$ cat src/rtl/write_buffer_pkg.sv
// Shared types and constants for the single-entry write-back victim buffer.
package write_buffer_pkg;

  localparam int WORD_W        = 16;
  localparam int LINE_OFFSET_W = 4;
  localparam int LINE_W        = 128;

  typedef logic [WORD_W-1:0]               lc3b_word;
  typedef logic [LINE_W-1:0]               lc3b_8word;
  typedef logic [WORD_W-LINE_OFFSET_W-1:0] lc3b_line_tag;

  typedef enum logic [1:0] {
    IDLE,
    MEM_READ,
    DRAIN,
    RESP
  } write_buffer_state_t;

endpackage

$ cat src/rtl/write_buffer_entry.sv
// Storage for the buffered dirty line: valid bit, tag and data, with a tag-match output.
module write_buffer_entry
  import write_buffer_pkg::*;
#(
  parameter int TAG_W = WORD_W - LINE_OFFSET_W
) (
  input  logic             clk,
  input  logic             rst,
  input  logic             load,
  input  logic             clear,
  input  logic [TAG_W-1:0] load_tag,
  input  lc3b_8word        load_data,
  input  logic [TAG_W-1:0] cmp_tag,
  output logic             valid,
  output logic [TAG_W-1:0] tag,
  output lc3b_8word        data,
  output logic             hit
);

  logic             valid_q, valid_d;
  logic [TAG_W-1:0] tag_q, tag_d;
  lc3b_8word        data_q, data_d;

  always_comb begin
    valid_d = valid_q;
    tag_d   = tag_q;
    data_d  = data_q;
    if (clear) begin
      valid_d = 1'b0;
    end
    if (load) begin
      valid_d = 1'b1;
      tag_d   = load_tag;
      data_d  = load_data;
    end
  end

  always_ff @(posedge clk) begin
    if (rst) begin
      valid_q <= 1'b0;
      tag_q   <= '0;
      data_q  <= '0;
    end else begin
      valid_q <= valid_d;
      tag_q   <= tag_d;
      data_q  <= data_d;
    end
  end

  assign valid = valid_q;
  assign tag   = tag_q;
  assign data  = data_q;
  assign hit   = valid_q && (tag_q == cmp_tag);

endmodule

$ cat src/rtl/write_buffer.sv
// Single-entry write-back victim buffer between the L1 arbiter and memory.
// Build option: WRITE_BUFFER_HIT_FWD_EN serves reads that match the buffer directly from it.
//
// state    | meaning
// IDLE     | evaluate arbiter request or start a background drain
// MEM_READ | line read outstanding on memory port
// DRAIN    | buffered line being written back to memory
// RESP     | one-cycle completion pulse to the arbiter
module write_buffer
  import write_buffer_pkg::*;
#(
  parameter int ADDR_W   = WORD_W,
  parameter int OFFSET_W = LINE_OFFSET_W
) (
  input  logic              clk,
  input  logic              rst,
  input  logic              arb_read,
  input  logic              arb_write,
  input  logic [ADDR_W-1:0] arb_address,
  input  lc3b_8word         arb_wdata,
  output lc3b_8word         arb_rdata,
  output logic              arb_resp,
  output logic              pmem_read,
  output logic              pmem_write,
  output logic [ADDR_W-1:0] pmem_address,
  output lc3b_8word         pmem_wdata,
  input  lc3b_8word         pmem_rdata,
  input  logic              pmem_resp
);

  localparam int TAG_W = ADDR_W - OFFSET_W;

  write_buffer_state_t state_q, state_d;

  logic [TAG_W-1:0]  req_tag, buf_tag;
  logic              buf_valid, buf_hit, buf_load, buf_clear;
  lc3b_8word         buf_data;
  lc3b_8word         rdata_q, rdata_d;
  lc3b_8word         pmem_wdata_q, pmem_wdata_d;
  logic [ADDR_W-1:0] pmem_address_q, pmem_address_d;
  logic              unused_offset_bits;

  assign req_tag            = arb_address[ADDR_W-1:OFFSET_W];
  assign unused_offset_bits = ^arb_address[OFFSET_W-1:0];

  write_buffer_entry #(
    .TAG_W(TAG_W)
  ) u_entry (
    .clk      (clk),
    .rst      (rst),
    .load     (buf_load),
    .clear    (buf_clear),
    .load_tag (req_tag),
    .load_data(arb_wdata),
    .cmp_tag  (req_tag),
    .valid    (buf_valid),
    .tag      (buf_tag),
    .data     (buf_data),
    .hit      (buf_hit)
  );

  always_ff @(posedge clk) begin
    if (rst) begin
      state_q        <= IDLE;
      rdata_q        <= '0;
      pmem_address_q <= '0;
      pmem_wdata_q   <= '0;
    end else begin
      state_q        <= state_d;
      rdata_q        <= rdata_d;
      pmem_address_q <= pmem_address_d;
      pmem_wdata_q   <= pmem_wdata_d;
    end
  end

  // A read is checked first, so a simultaneous write is silently dropped.
  always_comb begin
    state_d = state_q;
    case (state_q)
      IDLE: begin
        if (arb_read) begin
`ifdef WRITE_BUFFER_HIT_FWD_EN
          state_d = buf_hit ? RESP : MEM_READ;
`else
          state_d = buf_hit ? DRAIN : MEM_READ;
`endif
        end else if (arb_write) begin
          state_d = (!buf_valid || buf_hit) ? RESP : DRAIN;
        end else if (buf_valid) begin
          state_d = DRAIN;
        end
      end
      MEM_READ: if (pmem_resp) state_d = RESP;
      DRAIN:    if (pmem_resp) state_d = IDLE;
      RESP:     state_d = IDLE;
      default:  state_d = IDLE;
    endcase
  end

  always_comb begin
    rdata_d        = rdata_q;
    buf_load       = 1'b0;
    buf_clear      = 1'b0;
    pmem_address_d = pmem_address_q;
    pmem_wdata_d   = pmem_wdata_q;
    case (state_q)
      IDLE: begin
        if (arb_read) begin
`ifdef WRITE_BUFFER_HIT_FWD_EN
          if (buf_hit) rdata_d = buf_data;
`endif
        end else if (arb_write && (!buf_valid || buf_hit)) begin
          buf_load = 1'b1;
        end
      end
      MEM_READ: if (pmem_resp) rdata_d = pmem_rdata;
      DRAIN:    if (pmem_resp) buf_clear = 1'b1;
      default:  ;
    endcase
    // Memory-side address/data are registered on entry so the port is glitch-free.
    case (state_d)
      MEM_READ: pmem_address_d = {req_tag, {OFFSET_W{1'b0}}};
      DRAIN: begin
        pmem_address_d = {buf_tag, {OFFSET_W{1'b0}}};
        pmem_wdata_d   = buf_data;
      end
      default: ;
    endcase
  end

  always_comb begin
    arb_resp   = (state_q == RESP);
    pmem_read  = (state_q == MEM_READ);
    pmem_write = (state_q == DRAIN);
  end

  assign arb_rdata    = rdata_q;
  assign pmem_address = pmem_address_q;
  assign pmem_wdata   = pmem_wdata_q;

endmodule
$ cat config.mk
export PLATFORM = ihp-sg13g2
export DESIGN_NAME = write_buffer
export DESIGN_NICKNAME = d
export VERILOG_FILES = /design/src/rtl/write_buffer_pkg.sv /design/src/rtl/write_buffer_entry.sv /design/src/rtl/write_buffer.sv
export SDC_FILE = /design/constraint.sdc
export NUM_CORES = 1
export LEC_CHECK = 0
export BUFFER_PORTS_ARGS = -buffer_cell sg13g2_buf_2
export CORE_UTILIZATION = 40
export DETAILED_ROUTE_END_ITERATION = 10
export HOLD_SLACK_MARGIN = 0.08
export PLACE_DENSITY = 0.63
export SYNTH_ARGS = -nofsm -noshare
export SYNTH_HDL_FRONTEND = slang
export SYNTH_SLANG_ARGS = --single-unit
$ cat constraint.sdc
create_clock -name clk -period 1.9 [get_ports clk]
set_input_delay 0.38 -clock clk [delete_from_list [all_inputs] [get_ports clk]]
set_output_delay 0.38 -clock clk [all_outputs]
set_load 0.005 [all_outputs]
# Yosys cells after proc, flatten, opt, wreduce, memory -nomap -nowiden
# Cells that the tools add are included.
# word_totals
register_bits	415
inputBits	277
output_inout_bits	275
word_cells	37
# op_classes
eq_ne	6
n_mux	16
reduce_logical	8
# op_table
op	count
$pmux W16 S2	1
$eq A12 B12 Y1	1
$mux W2	6
$mux W1	8
$pmux W2 S4	1
$eq A2 B2 Y1 const B	3
$eq A2 B1 Y1 const B	2
$reduce_bool A2 Y1	2
$logic_and A1 B1 Y1	2
$logic_not A2 Y1	1
$reduce_and A2 Y1	1
$logic_not A1 Y1	1
$logic_or A1 B1 Y1	1

# Depth between registers and ports, before layout
# Gate-level depths: netlist (run 1).
# logic_depth
ltp_word	9
mapped_depth	11
mapped_depth_nobuf	7

# Hierarchy
# A second synthesis (run 1) with hierarchy kept.
# unflattened
hier_cells	1836
area_unflattened_um2	33981.4
# by_module_without_submodules
mod	n_inst	cells_per_inst	area_each_um2	seq_area_each_um2
write_buffer	1	1206	21472.9	13227.0
write_buffer_entry	1	630	12508.5	6907.4

# Worst setup path before layout (run 1)
# OpenSTA, ideal clock, no wires.
# synth_timing
kind	input port to flip-flop
from	input arb_address[9]
to	register pmem_wdata_q[100] (netlist: pmem_wdata[100])
setup_time_ps	126
t_arrival_ps	1462
t_required_ps	1774
setup_slack_ps	312
path_stages	11
path_buffers	4
cell_sequence	xor2_1 -> nor4_1 -> nand4_1 -> buf_4 -> a21o_1 -> nor3_2 -> buf_8 -> buf_16 -> buf_16 -> nand2_1 -> a21oi_1
# synth_between
elab_chain_len	8
elab_cells_between_ends	9
classes_between	eq/ne (2); mux (5); reduce/logical (2)
# synth_lines
element	line_no	source
from (decl)	write_buffer.sv:19	input logic [ADDR_W-1:0] arb_address,
$eq A12 B12 Y1 *	write_buffer_entry.sv:53	assign hit = valid_q && (tag_q == cmp_tag);
$logic_and A1 B1 Y1 *	write_buffer_entry.sv:53	
$logic_or A1 B1 Y1	write_buffer.sv:88	state_d = (!buf_valid || buf_hit) ? RESP : DRAIN;
$mux W1	write_buffer.sv:88	
$mux W2	write_buffer.sv:87	end else if (arb_write) begin
$mux W2 *	write_buffer.sv:81	if (arb_read) begin
$pmux W2 S4 *	write_buffer.sv:79	case (state_q)
$eq A2 B2 Y1 *	write_buffer.sv:121	case (state_d)
to (signal assigned)	write_buffer.sv:72	pmem_wdata_q <= pmem_wdata_d;
to (decl)	write_buffer.sv:39	lc3b_8word pmem_wdata_q, pmem_wdata_d;
# Every way passes the cells marked *; elsewhere a longest branch is shown, timed or not.
# A chain may end at the register's enable or synchronous reset.

# Worst setup path in the final report (run 1)
# layout_timing
from	register u_entry.tag_q[5] (netlist: u_entry.tag[5])
to	register pmem_address_q[15] (netlist: pmem_address[15])
# layout_between
elab_chain_len	9
elab_cells_between_ends	12
classes_between	eq/ne (3); mux (6); reduce/logical (3)
# layout_lines
element	line_no	source
from (decl)	write_buffer_entry.sv:21	logic [TAG_W-1:0] tag_q, tag_d;
from (signal assigned)	write_buffer_entry.sv:45	tag_q <= tag_d;
$eq A12 B12 Y1 *	write_buffer_entry.sv:53	
$logic_and A1 B1 Y1 *	write_buffer_entry.sv:53	
$logic_or A1 B1 Y1	write_buffer.sv:88	
$mux W1	write_buffer.sv:88	
$mux W2	write_buffer.sv:87	
$mux W2 *	write_buffer.sv:81	
$pmux W2 S4 *	write_buffer.sv:79	
$eq A2 B2 Y1 or $eq A2 B1 Y1 (tied branches)	write_buffer.sv:121	
$pmux W16 S2 or $reduce_bool A2 Y1 (tied branches)	-	
to (signal assigned)	write_buffer.sv:71	pmem_address_q <= pmem_address_d;
to (decl)	write_buffer.sv:40	logic [ADDR_W-1:0] pmem_address_q, pmem_address_d;
# Every way passes the cells marked *; elsewhere a longest branch is shown, timed or not. The select of a mux whose other input is x is not followed.

==> summary.log, run 1 <==
[worst_setup_path] capturing element type of the critical path register
[detailed_routing] Routed Metal4 length 791 um
[floorplan] Die Width 320 um
[global_routing] GR Overflow Total 0
[global_routing] antenna violations before repair 0
[power_and_ir_drop] ratio of total power to cell area 488 nW/um^2
[worst_hold_path] depth of the worst hold-timing path 3
[cts] Clock Pin Slew Worst Setup and Hold Paths 0.02 ns
[worst_setup_path] maximum fanout along the worst path 7
[floorplan] number of top-level pins 552
[power_and_ir_drop] Peak VDD IR 27.2 mV
[worst_setup_path] critical path type register to register
[timing] worst rel slew slack 90.7%
[worst_setup_path] Worst R2R End pmem_address[15]
[timing] total count of hold-check failures in the final report 0
[detailed_routing] detailed-router iteration count before antenna repair 5
[job] number of max-cap violations 0
[worst_hold_path] Hold Startpoint pmem_rdata[34]
[timing] pins over their fanout limit 0
[logic_synthesis] primary flip-flop cell chosen by synthesis mapping sg13g2_dfrbpq_1
[cts] Hold-fix buffers, CTS 0
[worst_setup_path] required time of the worst setup path 2.06 ns
[detailed_routing] post-detailed-route count of antenna-violating nets 0
[logic_synthesis] post-synth top area share 62.1%
[placement] RePlAce Congestion 0.566
[detailed_routing] average wire length per cell after detail routing 26.9 um
[worst_hold_path] end point of the most critical hold path arb_rdata[34]
[timing] clock period minus final worst setup slack 1.82 ns
[worst_setup_path] worst reg2reg setup slack 0.08 ns
[worst_hold_path] worst hold path class primary input to register
[floorplan] Die H 320 um
[global_routing] Tot GR Track Use 9.94%
[worst_setup_path] Setup crit start kind register
[power_and_ir_drop] Combinational Power Share 8.2%
[timing] ratio of final minimum period to clock period 95.9%
[floorplan] # Taps 0
[detailed_routing] routed wire length on Metal3 38,700 um
[worst_setup_path] CP Launch Point u_entry.tag[5]
[floorplan] starting density of the core 40.8%
[finish] ratio of cells with drive above 1 in the final layout 24.4%
[run_status] run status finished, final reports clean
[power_and_ir_drop] portion of total power attributed to the clock network 35.2%
[cts] CTS max path bufs 3
[logic_synthesis] number of unique standard cell types used by synthesis 28
[finish] Post-layout nets 3,252
[global_routing] pin count of the biggest net entering global routing 9
[cts] CTS Buf Count 61
[timing] Setup Skew 0.00661 ns
[timing] final number of max-transition violations 0
[cts] # clock sinks 411
[timing] pin slew with the least headroom to its limit 0.234 ns
[power_and_ir_drop] sequential group share of total power 56.6%
[placement] Final HPWL DP 66,200 um
[worst_setup_path] path depth of the worst reg2reg path 12
[global_routing] via count of the first global-routing pass 15,900
[logic_synthesis] YS warnings 1
[logic_synthesis] Netlist Area Pre-Place 32,400 sq um
[logic_synthesis] average size of a mapped cell 17.7 sq um
[cts] cell chosen for the clock root sg13g2_buf_16
[finish] count of filler cells inserted in the layout 4,342
[logic_synthesis] Synth Register Bits 411
[detailed_routing] via count 15,200
[placement] count of buffers inserted at the top-level ports 543
[cts] clock latency on the worst-skew pair 0.28 ns
[logic_synthesis] sequential element share of the synthesized area 62.1%
[floorplan] core region area 79,500 sq um
[worst_setup_path] Critical Path AT 1.98 ns
[floorplan] area of the die 102,000 sq um
[finish] area delta synth->final 37.2%
[timing] Final Hold Slack 0.264 ns
[power_and_ir_drop] switching power 3670 uW
[finish] Ant. Diodes 0
[logic_synthesis] cells taking the most area after synthesis sg13g2_dfrbpq_1 (62%), sg13g2_nand2_1 (18%), sg13g2_a21oi_1 (12%), sg13g2_buf_1 (1.9%), sg13g2_buf_8 (1.9%)
[logic_synthesis] cells after synthesis 1,832
[timing] setup tns final 0 ns
[timing] Peak Freq 549 MHz
[detailed_routing] remaining design rule violation count 0
[detailed_routing] routed via count divided by cell count 5.10
[detailed_routing] Metal2 WL 40,600 um
[cts] CTS tree built
[power_and_ir_drop] Internal Pwr Total 18,000 uW
[cts] number of H-tree levels 3
[floorplan] Placement Rows 74
[detailed_routing] violation count after the first detailed-route iteration 641
[detailed_routing] Routed WL 80,000 um
[worst_setup_path] source of the worst register-to-register timing path u_entry.tag[5]
[power_and_ir_drop] LEAKAGE 2.45 uW
[global_routing] wire length of the first global-routing pass 118,000 um
[logic_synthesis] library cell occupying the most area in the post-synthesis netlist sg13g2_dfrbpq_1
[timing] number of setup violations in the final report 0
[power_and_ir_drop] share of total power consumed by net switching 16.9%
flip-flops by register name (all words and copies together) (netlist names):
register / cells
u_entry.valid: 1
arb_rdata: 128
pmem_wdata: 128
pmem_address: 12
u_entry.data: 128
u_entry.tag: 12
state_q: 2
metal layers:
layer   up-vias  part of all wire [%]  global-route usage [%]
Metal1     8182                     -                       -
Metal2     6881                    51                    22.7
Metal3      120                    48                    17.4
Metal4        5                  0.99                  0.0541
Metal5        -                 0.022                       0
worst max-delay path by stage:
stage	endpoint	slack (ns)	cells after the start
3_3_place_gp	pmem_wdata[95]	-0.18	13
4_1_cts	pmem_wdata[95]	0.02	12
5_1_grt	pmem_wdata[123]	-0.05	13
2_1_floorplan	pmem_wdata[100]	0.31	11
3_5_place_dp	pmem_wdata[95]	-0.18	13
6_report	pmem_address[15]	0.08	12
logic make-up after synthesis:
group           after synthesis  synth area share, %
buf+inv                     149                 6.39
flops                       411                 62.1
xor+xnor                     12                0.537
other cells                   2               0.0447
mux                           1               0.0559
compound gates              432                 12.2
simple gates                825                 18.7
cell type report:
class / instances / area, sq um / area share [%]
tie: 415 / 3010 / 6.77
sequential: 411 / 20100 / 45.2
multi-input combinational: 1270 / 10200 / 23.0
inverter: 2 / 10.9 / 0.0245
timing repair buffer: 814 / 8120 / 18.2
clock buffer: 66 / 2990 / 6.73
synth_stat cells (4+ instances only):
library cell / count
sg13g2_nand2_1: 794
sg13g2_a21oi_1: 413
sg13g2_dfrbpq_1: 411
sg13g2_buf_1: 85
sg13g2_buf_8: 26
sg13g2_nand3_1: 14
sg13g2_buf_4: 13
sg13g2_a22oi_1: 12
sg13g2_buf_16: 12
sg13g2_xor2_1: 12
sg13g2_buf_2: 11
sg13g2_a21o_1: 5
sg13g2_nor2_1: 4
layout by cell type (no fill, tap or decap):
cell               n
sg13g2_nor4_1      1
sg13g2_tielo       4
sg13g2_nor2b_2     1
sg13g2_a21oi_2     1
sg13g2_a22oi_1    12
sg13g2_o21ai_1     1
sg13g2_dfrbpq_1  411
sg13g2_tiehi     411
sg13g2_xor2_1     12
sg13g2_nand3b_1    1
sg13g2_buf_2     580
sg13g2_buf_4      20
sg13g2_inv_1       2
sg13g2_a21oi_1   413
sg13g2_nor4_2      1
sg13g2_nand4_1     1
sg13g2_mux2_1      1
sg13g2_buf_16     69
sg13g2_nand2_1   794
sg13g2_and3_1      1
sg13g2_nor3_2      1
sg13g2_nand3_1    14
sg13g2_a21o_1      5
sg13g2_buf_1     156
sg13g2_nor2b_1     1
sg13g2_buf_8      55
sg13g2_nor2_1      4
sg13g2_and2_1      2
sg13g2_nor3_1      3
power by group through the flow:
stage,clock [uW],combinational [uW],sequential (uW)
floorplan,0,978,12400
global placement,0,1740,12400
detailed placement,0,1760,12400
CTS,7700,1760,12300
global route,8040,1950,12300
finish,7640,1770,12300
timing repair:
| action | CTS | global route |
|---|---|---|
| setup buffers | 0 | 1 |
| endpoints found under the setup margin | 0 | 106 |
| gates resized for setup | 0 | 2 |
critical path, cell delays in order (launching register included):
cell,delay (ns)
sg13g2_dfrbpq_1,0.20
sg13g2_xor2_1,0.12
sg13g2_nor4_2,0.21
sg13g2_buf_2,0.12
sg13g2_nand4_1,0.11
sg13g2_buf_4,0.12
sg13g2_a21o_1,0.13
sg13g2_nor3_2,0.14
sg13g2_buf_2,0.12
sg13g2_buf_8,0.09
sg13g2_buf_1,0.11
sg13g2_a22oi_1,0.13
sg13g2_a21oi_1,0.08
stage by stage:
step	total power [uW]	instance area (sq um)	std cells	util (%)	setup slack, ns
after floorplan	13300	35400	2245	-	0.312
after global placement	14100	41500	2910	52.2	-0.183
after detailed placement	14100	41500	2911	52.2	-0.184
after CTS	21800	44500	2977	56.0	0.0222
after global routing	22300	44500	2978	56.0	-0.0469
final	21700	44500	2978	56.0	0.0772
Note: power is estimated with default switching activity, not from simulation.
==> run 2: changes to the inputs <==
MAX_ROUTING_LAYER = Metal4   (was default)
==> summary.log, run 2 (synthesis gave the netlist of run 1 again) <==
[detailed_routing] detailed-router iteration count before antenna repair 5 [unchanged]
[detailed_routing] violation count after the first detailed-route iteration 695 [+8.4%]
[timing] worst rel slew slack 90.8% [+0.16 points]
[global_routing] wire length of the first global-routing pass 118,000 um [+0.21%]
[timing] Peak Freq 549 MHz [+0.15%]
[finish] total area of multi-input combinational cells 10,200 sq um [unchanged]
[floorplan] Placement Rows 74 [unchanged]
[power_and_ir_drop] ratio of total power to cell area 488 nW/um^2 [about the same]
[placement] RePlAce Congestion 0.713 [+26%]
[timing] clock period minus final worst setup slack 1.82 ns [-0.00275 ns]
[finish] ratio of cells with drive above 1 in the final layout 24.4% [unchanged]
[finish] Post-layout nets 3,252 [unchanged]
[worst_setup_path] family with the most delay on the worst path buffers and inverters
[floorplan] core region area 79,500 sq um [unchanged]
[cts] number of H-tree levels 3 [unchanged]
[cts] CTS tree built
[detailed_routing] average wire length per cell after detail routing 26.9 um [about the same]
[placement] count of buffers inserted at the top-level ports 543 [unchanged]
[finish] top library cells by usage in the layout, fill and taps aside sg13g2_nand2_1 (794), sg13g2_buf_2 (580), sg13g2_a21oi_1 (413)
[finish] area delta synth->final 37.2% [unchanged]
[finish] most common cell after layout, fill and taps aside sg13g2_nand2_1
[worst_setup_path] list of cells traversed by the critical path xor2_1 -> nor4_2 -> buf_2 -> nand4_1 -> buf_4 -> a21o_1 -> nor3_2 -> buf_2 -> buf_8 -> buf_2 -> a22oi_1 -> a21oi_1
[global_routing] Tot GR Track Use 13.7% [+3.8 points]
[timing] number of setup violations in the final report 0 [unchanged]
[cts] CTS Buf Count 61 [unchanged]
[timing] total count of hold-check failures in the final report 0 [unchanged]
[cts] clock latency on the worst-skew pair 0.28 ns [about the same]
[worst_hold_path] depth of the worst hold-timing path 3 [unchanged]
[detailed_routing] remaining design rule violation count 0 [unchanged]
[finish] count of filler cells inserted in the layout 4,342 [unchanged]
[timing] pin slew with the least headroom to its limit 0.230 ns [-0.00412 ns]
[worst_setup_path] Critical Path AT 1.97 ns [about the same]
[worst_setup_path] depth of the critical timing path with buffers and inverters included 12 [unchanged]
[worst_setup_path] capturing element type of the critical path register
[run_status] run status finished, final reports clean
[worst_setup_path] critical path type register to register
[detailed_routing] routed via count divided by cell count 5.11 [+0.23%]
[global_routing] via count of the first global-routing pass 16,100 [+0.99%]
[worst_hold_path] worst hold path class primary input to register
[cts] Clock Pin Slew Worst Setup and Hold Paths 0.03 ns [about the same]
[power_and_ir_drop] LEAKAGE 2.45 uW [unchanged]
[timing] setup tns final 0 ns [unchanged]
[detailed_routing] post-detailed-route count of antenna-violating nets 0 [unchanged]
[floorplan] area of the die 102,000 sq um [unchanged]
[power_and_ir_drop] Peak VDD IR 27.1 mV [about the same]
[detailed_routing] Metal2 WL 40,300 um [-0.67%]
[cts] CTS max path bufs 3 [unchanged]
[floorplan] starting density of the core 40.8% [unchanged]
[detailed_routing] Routed WL 80,100 um [about the same]
[worst_setup_path] delay of the slowest cell on the worst path 0.21 ns [about the same]
[timing] ratio of final minimum period to clock period 95.8% [-0.14 points]
[detailed_routing] via count 15,200 [+0.23%]
[cts] cell chosen for the clock root sg13g2_buf_16
[worst_setup_path] maximum fanout along the worst path 8 [+1]
[floorplan] # Taps 0 [unchanged]
[global_routing] GR Overflow Total 0 [unchanged]
[finish] end-of-flow core utilization 56.0% [unchanged]
[worst_setup_path] required time of the worst setup path 2.05 ns [about the same]
[finish] Sequential cell area 20,100 sq um [unchanged]
[worst_setup_path] most repeated library cell on the critical path sg13g2_buf_2
[floorplan] Die Width 320 um [unchanged]
[timing] final number of max-transition violations 0 [unchanged]
[worst_setup_path] Worst Path Buf+Inv 5 [unchanged]
[floorplan] number of top-level pins 552 [unchanged]
[cts] # clock sinks 411 [unchanged]
[worst_setup_path] path depth of the worst reg2reg path 12 [unchanged]
[timing] pins over their fanout limit 0 [unchanged]
[timing] Setup Skew 0.00669 ns [+0.0000722 ns]
[detailed_routing] Routed Metal4 length 1110 um [+40%]
[detailed_routing] routed wire length on Metal3 38,700 um [about the same]
[worst_setup_path] critical-path cell with the highest stage delay sg13g2_nor4_2
[floorplan] Die H 320 um [unchanged]
[placement] Final HPWL DP 66,200 um [unchanged]
[global_routing] pin count of the biggest net entering global routing 9 [unchanged]
[global_routing] antenna violations before repair 0 [unchanged]
[finish] Ant. Diodes 0 [unchanged]
[worst_setup_path] Setup crit start kind register
[timing] Final Hold Slack 0.264 ns [-0.000492 ns]
[job] number of max-cap violations 0 [unchanged]
[run 2: cell counts in the layout (fill, tap and decap cells not counted)]
No cell type changed its count.
[run 2: per-layer routing]
metal   global-route usage (%)  share of wire [%]  up-vias
Metal1                       -                  -     8184
Metal2                    22.7                 50     6865
Metal3                    17.4                 48      174
Metal4                  0.0541                1.4        0
Metal5                       -                  0        -
[run 2: worst paths after layout]
kind,slack (ns),startpoint,to
hold reg to reg,0.28,u_entry.data[40],pmem_wdata[40]
setup / recovery,0.08,u_entry.tag[5],pmem_address[8]
setup reg to reg,0.08,u_entry.tag[5],pmem_address[8]
hold / removal,0.26,pmem_rdata[86],arb_rdata[86]
[run 2: final cells by class]
type                            count  share of cell area, %
Inverter                            2                 0.0245
Timing Repair Buffer              814                   18.2
Tie cell                          415                   6.77
Clock buffer                       66                   6.73
Sequential cell                   411                   45.2
Multi-Input combinational cell   1270                   23.0
[run 2: report_power, final]
part | internal, uW | total (uW) | switching, uW
Combinational | 817 | 1770 | 957
Clock | 5040 | 7630 | 2590
Sequential | 12200 | 12300 | 121
Total | 18000 | 21700 | 3670
[run 2: stage by stage]
step                      instances  power, uW  instance area (sq um)  worst slack, ns
after detailed placement       2911      14100                  41500           -0.184
after floorplan                2245      13300                  35400            0.312
final                          2978      21700                  44500           0.0799
after global routing           2978      22300                  44500          -0.0469
after global placement         2910      14100                  41500           -0.183
after CTS                      2977      21800                  44500           0.0222
[run 2: timing repair]
item                       CTS  global route
hold buffers                 0             0
gates resized for setup      0             2
setup buffers                0             1
setup endpoints to repair    0           106
[run 2: worst register-to-register path: stages, from the launching register on]
cell,delay (ns)
sg13g2_dfrbpq_1,0.20
sg13g2_xor2_1,0.12
sg13g2_nor4_2,0.21
sg13g2_buf_2,0.12
sg13g2_nand4_1,0.11
sg13g2_buf_4,0.12
sg13g2_a21o_1,0.14
sg13g2_nor3_2,0.14
sg13g2_buf_2,0.12
sg13g2_buf_8,0.09
sg13g2_buf_2,0.13
sg13g2_a22oi_1,0.10
sg13g2_a21oi_1,0.09
==> run 3: changes to the inputs <==
PLACE_DENSITY = default   (was 0.63)
SYNTH_HIERARCHICAL = 1   (was default)
==> summary.log, run 3 <==
[run_status] run status finished, final reports clean
[timing] setup tns final 0 ns [unchanged]
[finish] area delta synth->final 35.9%
[detailed_routing] detailed-router iteration count before antenna repair 5 [unchanged]
[logic_synthesis] sequential element share of the synthesized area 59.3% [-2.8 points]
[worst_setup_path] critical path type register to register
[logic_synthesis] Synth Register Bits 411 [unchanged]
[floorplan] Die H 326 um [+2.1%]
[detailed_routing] routed via count divided by cell count 5.08 [-0.54%]
[worst_setup_path] maximum fanout along the worst path 8 [unchanged]
[cts] CTS max path bufs 3 [unchanged]
[logic_synthesis] library cell with the highest instance count after synthesis sg13g2_nand2_1
[global_routing] via count of the first global-routing pass 16,300 [+1.8%]
[cts] CTS Buf Count 61 [unchanged]
[placement] dpl ws -0.531 ns [-0.347 ns]
[logic_synthesis] library cell occupying the most area in the post-synthesis netlist sg13g2_dfrbpq_1
[finish] count of filler cells inserted in the layout 4,518 [+4.1%]
[finish] number of non-filler instances in the completed layout 2,993 [+0.50%]
[logic_synthesis] post-synth top area share 59.3% [-2.8 points]
[worst_hold_path] depth of the worst hold-timing path 3 [unchanged]
[global_routing] antenna violations before repair 0 [unchanged]
[placement] Placement Cell Area 42,700 sq um [+3.0%]
[job] number of max-cap violations 0 [unchanged]
[timing] PnR worst setup slack 0.0726 ns [-0.00733 ns]
[detailed_routing] average wire length per cell after detail routing 26.5 um [-1.4%]
[floorplan] # Taps 0 [unchanged]
[global_routing] pin count of the biggest net entering global routing 9 [unchanged]
[finish] Post-layout nets 3,267 [+0.46%]
[detailed_routing] Routed WL 79,400 um [-0.92%]
[power_and_ir_drop] Internal Pwr Total 18,400 uW [+1.8%]
[finish] ratio of cells with drive above 1 in the final layout 31.5% [+7.1 points]
[floorplan] core region area 83,600 sq um [+5.1%]
[worst_setup_path] Critical Path AT 1.99 ns [+0.02 ns]
[detailed_routing] remaining design rule violation count 0 [unchanged]
[logic_synthesis] Netlist Area Pre-Place 34,000 sq um [+4.8%]
[finish] Final Instance Area 46,200 sq um [+3.8%]
[power_and_ir_drop] Peak VDD IR 12.7 mV [-53%]
[detailed_routing] via count 15,200 [-0.039%]
[logic_synthesis] YS warnings 4 [+3]
[logic_synthesis] average size of a mapped cell 18.5 sq um [+4.5%]
[cts] number of H-tree levels 3 [unchanged]
[cts] Hold-fix buffers, CTS 0 [unchanged]
[logic_synthesis] primary flip-flop cell chosen by synthesis mapping sg13g2_dfrbpq_1
[global_routing] wire length of the first global-routing pass 117,000 um [-0.55%]
[placement] Final HPWL DP 64,800 um [-2.2%]
[cts] clock latency on the worst-skew pair 0.29 ns [about the same]
[cts] CTS tree built
[power_and_ir_drop] Combinational Power Share 9.7% [+1.5 points]
[worst_hold_path] worst hold path class primary input to register
[worst_setup_path] path depth of the worst reg2reg path 14 [+2]
[cts] Clock Pin Slew Worst Setup and Hold Paths 0.02 ns [about the same]
[floorplan] area of the die 107,000 sq um [+4.2%]
[timing] final number of max-transition violations 0 [unchanged]
[floorplan] Die Width 326 um [+2.1%]
[worst_setup_path] capturing element type of the critical path register
[detailed_routing] violation count after the first detailed-route iteration 648 [-6.8%]
[detailed_routing] post-detailed-route count of antenna-violating nets 0 [unchanged]
[worst_setup_path] Setup crit start kind register
[timing] pin slew with the least headroom to its limit 0.257 ns [+0.0271 ns]
[finish] end-of-flow core utilization 55.3% [-0.73 points]
[floorplan] Placement Rows 76 [+2.7%]
[power_and_ir_drop] ratio of total power to cell area 479 nW/um^2 [-1.8%]
[finish] Ant. Diodes 0 [unchanged]
[cts] cell chosen for the clock root sg13g2_buf_16
[timing] Setup Skew 0.00793 ns [+0.00124 ns]
[power_and_ir_drop] LEAKAGE 2.65 uW [+8.2%]
[logic_synthesis] number of unique standard cell types used by synthesis 32 [+14%]
[power_and_ir_drop] switching power 3750 uW [+2.2%]
[timing] Peak Freq 547 MHz [-0.40%]
[placement] cell count after placement 2,921 [+0.34%]
[cts] # clock sinks 411 [unchanged]
[worst_setup_path] required time of the worst setup path 2.06 ns [about the same]
[timing] RSZ-0062 raised after global routing true
[power_and_ir_drop] sequential group share of total power 55.7% [-1.0 points]
[timing] clock period minus final worst setup slack 1.83 ns [+0.00733 ns]
[floorplan] starting density of the core 40.7% [-0.15 points]
[global_routing] Tot GR Track Use 13.0% [-0.74 points]
[timing] worst rel slew slack 89.7% [-1.1 points]
[placement] RePlAce Congestion 0.726 [+1.8%]
[timing] ratio of final minimum period to clock period 96.2% [+0.39 points]
[finish] most common cell after layout, fill and taps aside sg13g2_buf_2
[placement] count of buffers inserted at the top-level ports 543 [unchanged]
[timing] total count of hold-check failures in the final report 0 [unchanged]
[logic_synthesis] cells taking the most area after synthesis sg13g2_dfrbpq_1 (59%), sg13g2_nand2_1 (9.4%), sg13g2_a21oi_1 (8.3%), sg13g2_nand2b_1 (7.2%), sg13g2_a21oi_2 (4.3%)
[floorplan] number of top-level pins 552 [unchanged]
[timing] pins over their fanout limit 0 [unchanged]
[timing] number of setup violations in the final report 0 [unchanged]
[logic_synthesis] most common library cells after synthesis sg13g2_nand2_1 (440), sg13g2_dfrbpq_1 (411), sg13g2_a21oi_1 (311), sg13g2_nand2b_1 (269), sg13g2_a21oi_2 (100)
[power_and_ir_drop] portion of total power attributed to the clock network 34.6% [-0.6 points]
[power_and_ir_drop] share of total power consumed by net switching 17.0% [+0.063 points]
[global_routing] GR Overflow Total 0 [unchanged]
[finish] top library cells by usage in the layout, fill and taps aside sg13g2_buf_2 (582), sg13g2_nand2_1 (436), sg13g2_tiehi (411)
[logic_synthesis] cells after synthesis 1,836 [+0.22%]
## run 3: layer usage
layer	GRT usage (%)	vias up	routed length [um]
Metal1	-	8201	-
Metal2	21.3	6845	39200
Metal3	16.6	171	39100
Metal4	0.167	0	1080
Metal5	-	-	0
## run 3: worst max-delay path, cell delays in order (launching register included)
cell and delay, ns:
sg13g2_dfrbpq_1 0.21, sg13g2_xnor2_1 0.11, sg13g2_nand4_1 0.14, sg13g2_nor4_2 0.11, sg13g2_buf_2 0.12, sg13g2_nor2b_1 0.04
sg13g2_nand2b_1 0.12, sg13g2_nor4_2 0.18, sg13g2_buf_4 0.16, sg13g2_buf_8 0.08, sg13g2_buf_8 0.09, sg13g2_buf_8 0.07
sg13g2_buf_4 0.11, sg13g2_nand2b_1 0.09, sg13g2_a21oi_2 0.05
## run 3: path summary, 6_finish.rpt
path                                          to              start  slack [ns]
worst max-delay path            u_entry/data[59]     u_entry/tag[2]        0.07
worst min-delay path              arb_rdata[118]    pmem_rdata[118]        0.26
worst max register to register  u_entry/data[59]     u_entry/tag[2]        0.07
worst min register to register   pmem_wdata[124]  u_entry/data[124]        0.29
## run 3: area by class of cell
cell class	count	area [sq um]	share of cell area, %
tie	415	3010	6.52
inverter	3	16.3	0.0354
sequential	411	20100	43.6
clock buffer	66	2990	6.48
timing repair buffer	826	8350	18.1
multi-input combinational	1272	11700	25.2
## run 3: kinds of logic after synthesis
family	Yosys count	synth area share, %
buffers and inverters	150	6.60
AO/OA/AOI/OAI	440	13.5
other	3	0.0641
multiplexers	1	0.0534
AND/OR/NAND/NOR	819	20.1
XOR/XNOR	12	0.513
flip-flops	411	59.3
## run 3: power by group through the flow
stage	logic (uW)	clock network, uW	registers (uW)
after global routing	2330	8060	12300
final	2140	7650	12300
after CTS	2060	7730	12300
after global placement	2010	0	12400
after detailed placement	2040	0	12400
after floorplan	1270	0	12400
## run 3: timing repair
action | CTS | global route
hold endpoints to repair | 0 | 0
gates resized for setup | 7 | 62
pin swaps | 0 | 11
setup buffers | 3 | 5
endpoints found under the setup margin | 25 | 252
## run 3: metrics by stage
stage | total power (uW) | hold WS, ns
after floorplan | 13700 | 0.273
after global placement | 14400 | 0.277
after detailed placement | 14500 | 0.283
after CTS | 22100 | 0.199
after global routing | 22700 | 0.207
final | 22100 | 0.259
